File: src/rtl/ascon_pkg.sv
// Shared types and S-box tables for the ASCON S-box datapath.
// ASCON_SBOX_INV_EN adds the inverse table.
package ascon_pkg;

  localparam int unsigned NUM_WORDS  = 5;
  localparam int unsigned WORD_WIDTH = 64;

  // Word 0 is x0, the MSB of every 5-bit column index.
  typedef logic [NUM_WORDS-1:0][WORD_WIDTH-1:0] ascon_state_t;

  localparam logic [4:0] SBOX [32] = '{
    5'h04, 5'h0b, 5'h1f, 5'h14, 5'h1a, 5'h15, 5'h09, 5'h02,
    5'h1b, 5'h05, 5'h08, 5'h12, 5'h1d, 5'h03, 5'h06, 5'h1c,
    5'h1e, 5'h13, 5'h07, 5'h0e, 5'h00, 5'h0d, 5'h11, 5'h18,
    5'h10, 5'h0c, 5'h01, 5'h19, 5'h16, 5'h0a, 5'h0f, 5'h17
  };

`ifdef ASCON_SBOX_INV_EN
  localparam logic [4:0] SBOX_INV [32] = '{
    5'h14, 5'h1a, 5'h07, 5'h0d, 5'h00, 5'h09, 5'h0e, 5'h12,
    5'h0a, 5'h06, 5'h1d, 5'h01, 5'h19, 5'h15, 5'h13, 5'h1e,
    5'h18, 5'h16, 5'h0b, 5'h11, 5'h03, 5'h05, 5'h1c, 5'h1f,
    5'h17, 5'h1b, 5'h04, 5'h08, 5'h0f, 5'h0c, 5'h10, 5'h02
  };
`endif

endpackage

File: src/rtl/ascon_sbox5.sv
// Combinational 5-bit ASCON S-box lookup; the inverse table exists only
// when ASCON_SBOX_INV_EN is defined, otherwise inv is ignored.
module ascon_sbox5
  import ascon_pkg::*;
(
  input  logic [4:0] x,
  input  logic       inv,
  output logic [4:0] y
);

`ifdef ASCON_SBOX_INV_EN
  assign y = inv ? SBOX_INV[x] : SBOX[x];
`else
  logic unused_inv;
  assign unused_inv = inv;
  assign y = SBOX[x];
`endif

endmodule

File: src/rtl/ascon_sbox_folded.sv
// Folded ASCON S-box layer: SLICES columns of the 320-bit state per cycle,
// valid/ready on both sides. ASCON_SBOX_INV_EN enables the inverse mode.
module ascon_sbox_folded
  import ascon_pkg::*;
#(
  parameter int unsigned SLICES = 64
) (
  input  logic         clk_i,
  input  logic         rst_ni,
  input  logic         valid_i,
  output logic         ready_o,
  input  ascon_state_t state_i,
  input  logic         inv_i,
  output logic         valid_o,
  input  logic         ready_i,
  output ascon_state_t state_o,
  output logic         busy_o
);

  localparam int unsigned N     = WORD_WIDTH / SLICES;
  localparam int unsigned CW    = (N > 1) ? $clog2(N) : 1;
  localparam int unsigned SHIFT = $clog2(SLICES);
  localparam int unsigned IW    = $clog2(WORD_WIDTH);

  if ((SLICES != 1) && (SLICES != 2) && (SLICES != 4) && (SLICES != 8) &&
      (SLICES != 16) && (SLICES != 32) && (SLICES != 64)) begin : g_bad_slices
    $error("ascon_sbox_folded: illegal SLICES value %0d", SLICES);
  end

  typedef enum logic [1:0] {IDLE, RUN, DONE} fsm_e;

  fsm_e                   fsm_q;
  logic [CW-1:0]          cnt_q;
  logic                   inv_q;
  logic [IW-1:0]          base_c;
  logic [SLICES-1:0][4:0] col_c;
  logic [SLICES-1:0][4:0] sub_c;
  ascon_state_t           st_run_c;

  // First column handled in the current pass.
  assign base_c = IW'(cnt_q) << SHIFT;

  always_comb begin
    col_c = '0;
    for (int s = 0; s < SLICES; s++) begin
      for (int w = 0; w < NUM_WORDS; w++) begin
        col_c[s][4-w] = state_o[w][base_c + IW'(s)];
      end
    end
  end

  for (genvar g = 0; g < SLICES; g++) begin : g_sbox
    ascon_sbox5 u_sbox (
      .x  (col_c[g]),
      .inv(inv_q),
      .y  (sub_c[g])
    );
  end

  // Working register with the current pass's columns substituted.
  always_comb begin
    st_run_c = state_o;
    for (int s = 0; s < SLICES; s++) begin
      for (int w = 0; w < NUM_WORDS; w++) begin
        st_run_c[w][base_c + IW'(s)] = sub_c[s][4-w];
      end
    end
  end

`ifdef ASCON_SBOX_INV_EN
  always_ff @(posedge clk_i or negedge rst_ni) begin
    if (!rst_ni) begin
      inv_q <= 1'b0;
    end else if ((fsm_q == IDLE) && valid_i && ready_o) begin
      inv_q <= inv_i;
    end
  end
`else
  logic unused_inv_i;
  assign unused_inv_i = inv_i;
  assign inv_q        = 1'b0;
`endif

  always_ff @(posedge clk_i or negedge rst_ni) begin
    if (!rst_ni) begin
      fsm_q   <= IDLE;
      cnt_q   <= '0;
      state_o <= '0;
      ready_o <= 1'b1;
      valid_o <= 1'b0;
      busy_o  <= 1'b0;
    end else begin
      case (fsm_q)
        IDLE: begin
          if (valid_i && ready_o) begin
            fsm_q   <= RUN;
            cnt_q   <= '0;
            state_o <= state_i;
            ready_o <= 1'b0;
            busy_o  <= 1'b1;
          end
        end
        RUN: begin
          state_o <= st_run_c;
          cnt_q   <= cnt_q + CW'(1);
          if (cnt_q == CW'(N - 1)) begin
            fsm_q   <= DONE;
            valid_o <= 1'b1;
          end
        end
        DONE: begin
          if (valid_o && ready_i) begin
            fsm_q   <= IDLE;
            valid_o <= 1'b0;
            ready_o <= 1'b1;
            busy_o  <= 1'b0;
          end
        end
        default: begin
          fsm_q   <= IDLE;
          ready_o <= 1'b1;
          valid_o <= 1'b0;
          busy_o  <= 1'b0;
        end
      endcase
    end
  end

endmodule

File: config.mk
export PLATFORM = ihp-sg13g2
export DESIGN_NAME = ascon_sbox_folded
export DESIGN_NICKNAME = d
export VERILOG_FILES = /design/src/rtl/ascon_pkg.sv /design/src/rtl/ascon_sbox5.sv /design/src/rtl/ascon_sbox_folded.sv
export SDC_FILE = /design/constraint.sdc
export NUM_CORES = 1
export LEC_CHECK = 0
export BUFFER_PORTS_ARGS = -buffer_cell sg13g2_buf_2
export CORE_ASPECT_RATIO = 1.25
export CORE_UTILIZATION = 56
export DETAILED_ROUTE_END_ITERATION = 16
export MAX_ROUTING_LAYER = Metal4
export PLACE_DENSITY = 0.91
export SYNTH_ARGS = -nofsm -noshare
export SYNTH_HDL_FRONTEND = slang
export SYNTH_HIERARCHICAL = 1
export SYNTH_SLANG_ARGS = --single-unit
File: constraint.sdc
create_clock -name clk_i -period 1.4 [get_ports clk_i]
set_input_delay 0.14 -clock clk_i [delete_from_list [all_inputs] [get_ports clk_i]]
set_output_delay 0.14 -clock clk_i [all_outputs]
set_load 0.005 [all_outputs]
==> flow_summary.ini, run 1 <==
[critical_path]
path_cells = nand2b_2, buf_8, buf_8, buf_2, buf_4, mux2_1, mux2_1
cp_max_fo = 8
cp.required_ps = 1560
max_stage_delay_ps = 220
rr_worst_depth = 7
cp-end-kind = register
cpLargestDelayFamily = buffers and inverters
path_depth = 7
critPathSlowestCell = dfrbpq_1
worstSetupPathType = reg -> reg
arrival_ps = 1470
worstPathBufferInverterCount = 4
startpoint_type = register

[global_route]
gr-total-overflow = 0
grt_first_pass_wirelength_um = 156000
metal4_usage_pct = 0.585
antenna_found_initial = 0
globalRoutemetal3Util_pct = 19.2
grt_max_degree = 9
metal2_usage_pct = 34.9
grt_pass1_vias = 20100
grt_use_total_pct = 18.3
top_usage_layer = Metal2

[cells_and_area]
n_antenna_cell = 0
final_area_um2 = 52500
n_fill_cell = 3175
final_common_cell = buf_2
nNetsFinal = 3432
post-route-util_pct = 67.8
mostFrequentLayoutCells = buf_2, mux2_1, xnor2_1
synthToLayoutAreaGrowth_pct = 19.7
post_route_cells_drive_above_1_share_pct = 30.3
finalNonFillerCells = 3113

[logic_synthesis]
synth_warnings = 67
postSynthNetCount = 2542
synth_area_um2 = 43800
syn-instance-count = 2217
syn_area_per_cell_um2 = 19.8

[timing]
fmax_mhz = 763
slew_headroom_pct = 89.8
fin_crit_ps = 1310
drv_fanout = 0
finalSetupViolations = 0
drv_slew = 0
tns_ps = 0
hold_viol = 0
tightest_slew_ps = 256
final.period_utilization_pct = 93.6
finalClockSkew_ps = 7.82
rsz0062_at_grt = no
setup_ws_ps = 89.6

[routing]
drtIter0Drc = 1389
vias = 20100
totalWireLength_um = 105000
drc_errors = 0
dr_wl_metal4_um = 5140
ant_nets = 0
wl_metal2_um = 56400
wl_per_cell_um = 33.8
viasPerCell = 6.45
dr_wl_metal3_um = 43700
dr.pass1.iters = 5

[clocking]
h-tree-depth = 3
worstSkewPairLatency_ps = 280
cts_tree = built
root_buffer = buf_16
cts_made_buffers = 50
cts_num_sinks = 326
clk_pin_slew_ps = 30
clockBufferDepth = 3

[pwr]
clockPowerShare_pct = 15.0
sw_frac_of_total_pct = 33.8
pwr-share-comb_pct = 43.1
power_switching_uw = 20000
power_density_nw_per_um2 = 1130
p_int_uw = 39200
p_leak_uw = 2.07
ir_drop_uv = 16100
seqPwrFrac_pct = 41.9

[floorplanning]
coreArea_um2 = 77400
die-area_um2 = 99200
io_pins = 648
start_util_pct = 56.7
tap_cells = 0
die_h_um = 348
num_rows = 82
dieWidth_um = 285

[placed_design]
dp_cells = 3055
post-place-ws_ps = -238
hpwl_um = 81600
place_area_um2 = 49800
place_congestion = 0.797
place.port_buffers = 646

[run_status]
status = completed

[min_path]
hp-class = in -> reg
holdPathStages = 3

[flow_run]
maxCapViolCount = 0
cell type report:
cell class / instances / area (um2) / share of cell area (%)
clock buffers: 57 / 2590 / 4.93
clock inverters: 1 / 7.26 / 0.0138
repair buffers: 911 / 8380 / 16.0
inverters: 3 / 18.1 / 0.0346
multi-input cells: 1815 / 25500 / 48.6
flip-flops and latches: 326 / 16000 / 30.4
power by group through the flow:
stage,clock [uW],sequential (uW),combinational (uW)
after floorplan,0,23800,16900
after global placement,0,24200,23400
after detailed placement,0,24700,24800
after CTS,8870,24700,25300
after global routing,9220,25400,27400
final,8850,24800,25500
worst paths after layout:
path	startpoint	endpoint	slack [ps]
min in group asynchronous	rst_ni	state_o[8]$_DFFE_PN0P_	160
min	valid_i	ready_o$_DFFE_PN1P_	90
max in group asynchronous	rst_ni	state_o[132]$_DFFE_PN0P_	650
min reg2reg	fsm_q[1]$_DFFE_PN0P_	fsm_q[0]$_DFFE_PN0P_	320
max reg2reg	fsm_q[1]$_DFFE_PN0P_	state_o[88]$_DFFE_PN0P_	90
max	fsm_q[1]$_DFFE_PN0P_	state_o[88]$_DFFE_PN0P_	90
state kept, by name, summed over array words and instances (netlist names):
name	cells
valid_o	1
cnt_q	1
fsm_q	2
ready_o	1
state_o	320
busy_o	1
per-stage QoR:
step           hold WS (ps)  total power [uW]
2_1_floorplan           221             40700
3_3_place_gp            297             47700
3_5_place_dp            302             49500
4_1_cts                38.1             58900
5_1_grt                39.2             62000
6_report               87.1             59200
tightest hold or removal path, delay by kind of cell:
| family | cells | cell delay, ps |
|---|---|---|
| AND/OR/NAND/NOR | 2 | 110 |
| buffers and inverters | 1 | 70 |
layer usage:
metal / up-vias / part of all wire, %
Metal5: - / 0
Metal2: 9571 / 54
Metal1: 9728 / -
Metal4: 0 / 4.9
Metal3: 784 / 42
repair_timing:
action	4_1_cts	5_1_grt
hold buffers	1	0
gates cloned	0	0
resized for setup	2	9
hold endpoints to repair	1	0
setup buffers	0	0
endpoints found under the setup margin	39	46
Power figures use the tool's default switching activity.
==> run 2: changes to the inputs <==
--- a/config.mk
+++ b/config.mk
@@ -5,9 +5,10 @@
 export SDC_FILE = /design/constraint.sdc
 export NUM_CORES = 1
 export LEC_CHECK = 0
+export ABC_AREA = 1
 export BUFFER_PORTS_ARGS = -buffer_cell sg13g2_buf_2
 export CORE_ASPECT_RATIO = 1.25
-export CORE_UTILIZATION = 56
+export CORE_UTILIZATION = 57
 export DETAILED_ROUTE_END_ITERATION = 16
 export MAX_ROUTING_LAYER = Metal4
 export PLACE_DENSITY = 0.91
==> flow_summary.ini, run 2 <==
[run_status]
status = completed

[floorplanning]
die-area_um2 = 107000
coreArea_um2 = 84700
tap_cells = 0
num_rows = 86
start_util_pct = 57.4
die_h_um = 361
dieWidth_um = 296
io_pins = 648

[clocking]
cts_resized = 0
clk_pin_slew_ps = 20
cts_tree = built
worstSkewPairLatency_ps = 280
clockBufferDepth = 3
holdBufCountCts = 0
h-tree-depth = 3
cts_setup_buffers = 0
cts_num_sinks = 326
cts_made_buffers = 50
root_buffer = buf_16

[critical_path]
startpoint_type = register
cp_max_fo = 8
cp.required_ps = 1540
worstPathBufferInverterCount = 4
path_cells = nor2_2, nand2_2, nand2_2, buf_8, buf_8, buf_1, buf_1, nand2_1, o21ai_1
rrSetupSlack_ps = 170
arrival_ps = 1370
rr_startpoint = fsm_q[1]$_DFFE_PN0P_
max_stage_delay_ps = 210
rr_worst_depth = 9
worstSetupPathType = reg -> reg
timing.rr.end = state_o[223]$_DFFE_PN0P_
cp-end-kind = register
critPathSlowestCell = dfrbpq_1
cpLargestDelayFamily = buffers and inverters

[cells_and_area]
largest_register_ffs = 320
final_common_cell = nand2_1
biggestRegsByFlops = state_o x320, fsm_q x2
final_area_um2 = 56700
mostFrequentLayoutCells = nand2_1, o21ai_1, buf_2
seq_area_um2 = 16000
nNetsFinal = 4973
multi_input_area_um2 = 26700
regMostFlops = state_o
post_route_cells_drive_above_1_share_pct = 21.9
n_fill_cell = 3987
n_antenna_cell = 0
synthToLayoutAreaGrowth_pct = 16.7

[flow_run]
maxCapViolCount = 0

[routing]
ant_nets = 0
vias = 26400
totalWireLength_um = 112000
drc_errors = 0
dr.pass1.iters = 5
viasPerCell = 5.67
wl_per_cell_um = 24.1
drtIter0Drc = 1750

[timing]
drv_slew = 0
rsz0062_at_grt = no
tightest_slew_ps = 246
hold_viol = 0
finalSetupViolations = 0
final.period_utilization_pct = 87.7
fin_hold_ws_ps = 105
fmax_mhz = 814
setup_ws_ps = 172
fin_crit_ps = 1230
tns_ps = 0
drv_fanout = 0
finalClockSkew_ps = 6.01
slew_headroom_pct = 90.2

[global_route]
gr-total-overflow = 0
antenna_found_initial = 0
grt_use_total_pct = 18.3
grt_first_pass_wirelength_um = 172000
grt_max_degree = 9
grt_pass1_vias = 24800

[min_path]
holdPathStages = 3
hold_start = valid_i
hp-class = in -> reg
min_to = fsm_q[0]$_DFFE_PN0P_

[placed_design]
place_congestion = 0.853
post-place-ws_ps = 185
place.port_buffers = 646
hpwl_um = 89600
place_area_um2 = 54100

[logic_synthesis]
syn-instance-count = 3698
synth_warnings = 67
postSynthNetCount = 4023
synth_area_um2 = 48600
syn_area_per_cell_um2 = 13.1
==> run 2: changes by cell type in the layout (fill, tap and decap cells not counted), sizes merged, moves of 62 or more <==
cell	change
xnor2	-129
o21ai	+635
nor3	-128
buf	+131
mux2	-640
inv	+389
or2	+62
a21oi	-68
nor2b	-67
nand2	+1223
and2	-64
xor2	+125
nand3	+68
==> run 2: per-stage QoR <==
stage	util, %	instances
after detailed placement	63.9	4596
final	66.9	4654
after CTS	66.9	4654
after global routing	66.9	4654
after floorplan	-	3698
after global placement	63.8	4594
==> run 2: metal layers <==
layer   global-route usage [%]  vias up  part of all wire [%]  wire (um)
Metal5                       -        -                     0          0
Metal4                   0.314        0                   5.2       5810
Metal3                    21.1      982                    45      50900
Metal2                    32.6    11700                    49      55300
Metal1                       -    13800                     -          -
==> run 2: cell type report <==
class                      instances  share of cell area [%]
clock buffer                      57                    4.56
clock inverter                     1                  0.0128
inverter                         392                    3.78
multi-input combinational       2837                    47.1
sequential                       326                    28.2
timing repair buffer            1041                    16.4
==> run 2: worst register-to-register path: cells and delay by family, from the launching register on <==
kind | cells | stage delay [ps]
AOI/OAI and AO/OA | 1 | 50
DFF | 1 | 210
and+or+nand+nor | 4 | 300
buffers and inverters | 4 | 530
==> run 2: worst max path at each step <==
stage	cells past startpoint	end	startpoint	slack [ps]
2_1_floorplan	8	state_o[77]$_DFFE_PN0P_	state_o[205]$_DFFE_PN0P_	490
3_3_place_gp	9	state_o[287]$_DFFE_PN0P_	fsm_q[1]$_DFFE_PN0P_	240
3_5_place_dp	9	state_o[235]$_DFFE_PN0P_	fsm_q[1]$_DFFE_PN0P_	180
4_1_cts	9	state_o[223]$_DFFE_PN0P_	fsm_q[1]$_DFFE_PN0P_	170
5_1_grt	9	state_o[95]$_DFFE_PN0P_	fsm_q[1]$_DFFE_PN0P_	60
6_report	9	state_o[223]$_DFFE_PN0P_	fsm_q[1]$_DFFE_PN0P_	170
Power of run 2 is not shown: default switching activity piles up to over one toggle a cycle in this logic, so the estimate is an artifact.
==> run 3: changes to the inputs <==
==> constraint.sdc (replaced) <==
create_clock -name clk_i -period 1.4 [get_ports clk_i]
set_input_delay 0.21 -clock clk_i [delete_from_list [all_inputs] [get_ports clk_i]]
set_output_delay 0.21 -clock clk_i [all_outputs]
set_load 0.005 [all_outputs]
==> flow_summary.ini, run 3 (synthesis gave the netlist of run 2 again) <==
[run_status]
status = completed

[cells_and_area]
n_antenna_cell = 0
biggestRegsByFlops = state_o x320, fsm_q x2
post_route_cells_drive_above_1_share_pct = 21.9
seq_area_um2 = 16000
synthToLayoutAreaGrowth_pct = 16.7
regMostFlops = state_o
largest_register_ffs = 320
n_fill_cell = 4052
multi_input_area_um2 = 26700
nNetsFinal = 4965
final_common_cell = nand2_1
mostFrequentLayoutCells = nand2_1, o21ai_1, buf_2

[global_route]
grt_use_total_pct = 18.2
grt_max_degree = 9
top_usage_layer = Metal2
antenna_found_initial = 0
grt_pass1_vias = 25200
metal2_usage_pct = 32.3
grt_first_pass_wirelength_um = 172000
globalRoutemetal3Util_pct = 21.2
metal4_usage_pct = 0.389
gr-total-overflow = 0

[critical_path]
rrSetupSlack_ps = 110
rr_worst_depth = 9
startpoint_type = register
worstSetupPathType = reg -> reg
timing.rr.end = state_o[247]$_DFFE_PN0P_
endpoint = state_o[247]$_DFFE_PN0P_
cp_max_fo = 8
rr_startpoint = fsm_q[1]$_DFFE_PN0P_
cp-end-kind = register
arrival_ps = 1450
startpoint = fsm_q[1]$_DFFE_PN0P_
cp.required_ps = 1560

[flow_run]
maxCapViolCount = 0

[timing]
hold_viol = 0
fmax_mhz = 775
fin_crit_ps = 1290
drv_slew = 0
tns_ps = 0
tightest_slew_ps = 247
slew_headroom_pct = 90.1
rsz0062_at_grt = no
finalSetupViolations = 0
finalClockSkew_ps = 5.67
drv_fanout = 0
final.period_utilization_pct = 92.1
setup_ws_ps = 110

[floorplanning]
die_h_um = 361
tap_cells = 0
dieWidth_um = 296
num_rows = 86
start_util_pct = 57.4
io_pins = 648
die-area_um2 = 107000
coreArea_um2 = 84700

[clocking]
clk_pin_slew_ps = 30
clockBufferDepth = 3
cts_made_buffers = 50
h-tree-depth = 3
cts_tree = built
root_buffer = buf_16
cts_num_sinks = 326
worstSkewPairLatency_ps = 280

[placed_design]
post-place-ws_ps = 36.1
place.port_buffers = 646
place_congestion = 0.854
hpwl_um = 89800

[min_path]
hp-class = in -> reg

[routing]
drtIter0Drc = 1801
vias = 26500
dr.pass1.iters = 5
drc_errors = 0
totalWireLength_um = 112000
wl_per_cell_um = 24.2
viasPerCell = 5.71
ant_nets = 0
-- run 3: through the flow --
stage | utilization (%) | cell area, um2 | instances | hold WS, ps
global route | 66.9 | 56700 | 4646 | 128
floorplan | - | 48600 | 3698 | 265
finish | 66.9 | 56700 | 4646 | 170
CTS | 66.9 | 56700 | 4646 | 119
detailed placement | 63.9 | 54100 | 4588 | 286
global placement | 63.8 | 54100 | 4583 | 279
-- run 3: how the worst min path moves through the flow --
stage                                  from                    to  slack [ps]  depth (start not counted)
after global routing                valid_i  fsm_q[0]$_DFFE_PN0P_         130                          3
final                               valid_i  fsm_q[0]$_DFFE_PN0P_         170                          3
after global placement    cnt_q$_DFFE_PN0P_     cnt_q$_DFFE_PN0P_         280                          2
after floorplan           cnt_q$_DFFE_PN0P_     cnt_q$_DFFE_PN0P_         260                          2
after CTS                           valid_i  fsm_q[0]$_DFFE_PN0P_         120                          3
after detailed placement  cnt_q$_DFFE_PN0P_     cnt_q$_DFFE_PN0P_         290                          2
-- run 3: repair_timing --
action | CTS | global route
setup buffers | 0 | 0
resized for setup | 0 | 2
hold buffers | 0 | 0
setup endpoints to repair | 0 | 7
-- run 3: cell type report --
cell class,count,area share [%]
clock inverters,1,0.0128
repair buffers,1033,16.4
multi-input cells,2837,47.1
clock buffers,57,4.56
inverters,392,3.78
flip-flops and latches,326,28.2
-- run 3: per-layer routing --
| layer | up-vias | routed length, um |
|---|---|---|
| Metal1 | 13700 | - |
| Metal2 | 11800 | 55400 |
| Metal3 | 973 | 51500 |
| Metal4 | 0 | 5540 |
| Metal5 | - | 0 |
-- run 3: critical path: stages, from the launching register on --
cell and delay [ps]:
dfrbpq_1 230, inv_4 50, nand2_2 50, buf_8 100
buf_8 80, buf_1 190, buf_1 220, nand2_2 100
o21ai_1 60, o21ai_1 70
Power of run 3 is left out for the same reason.
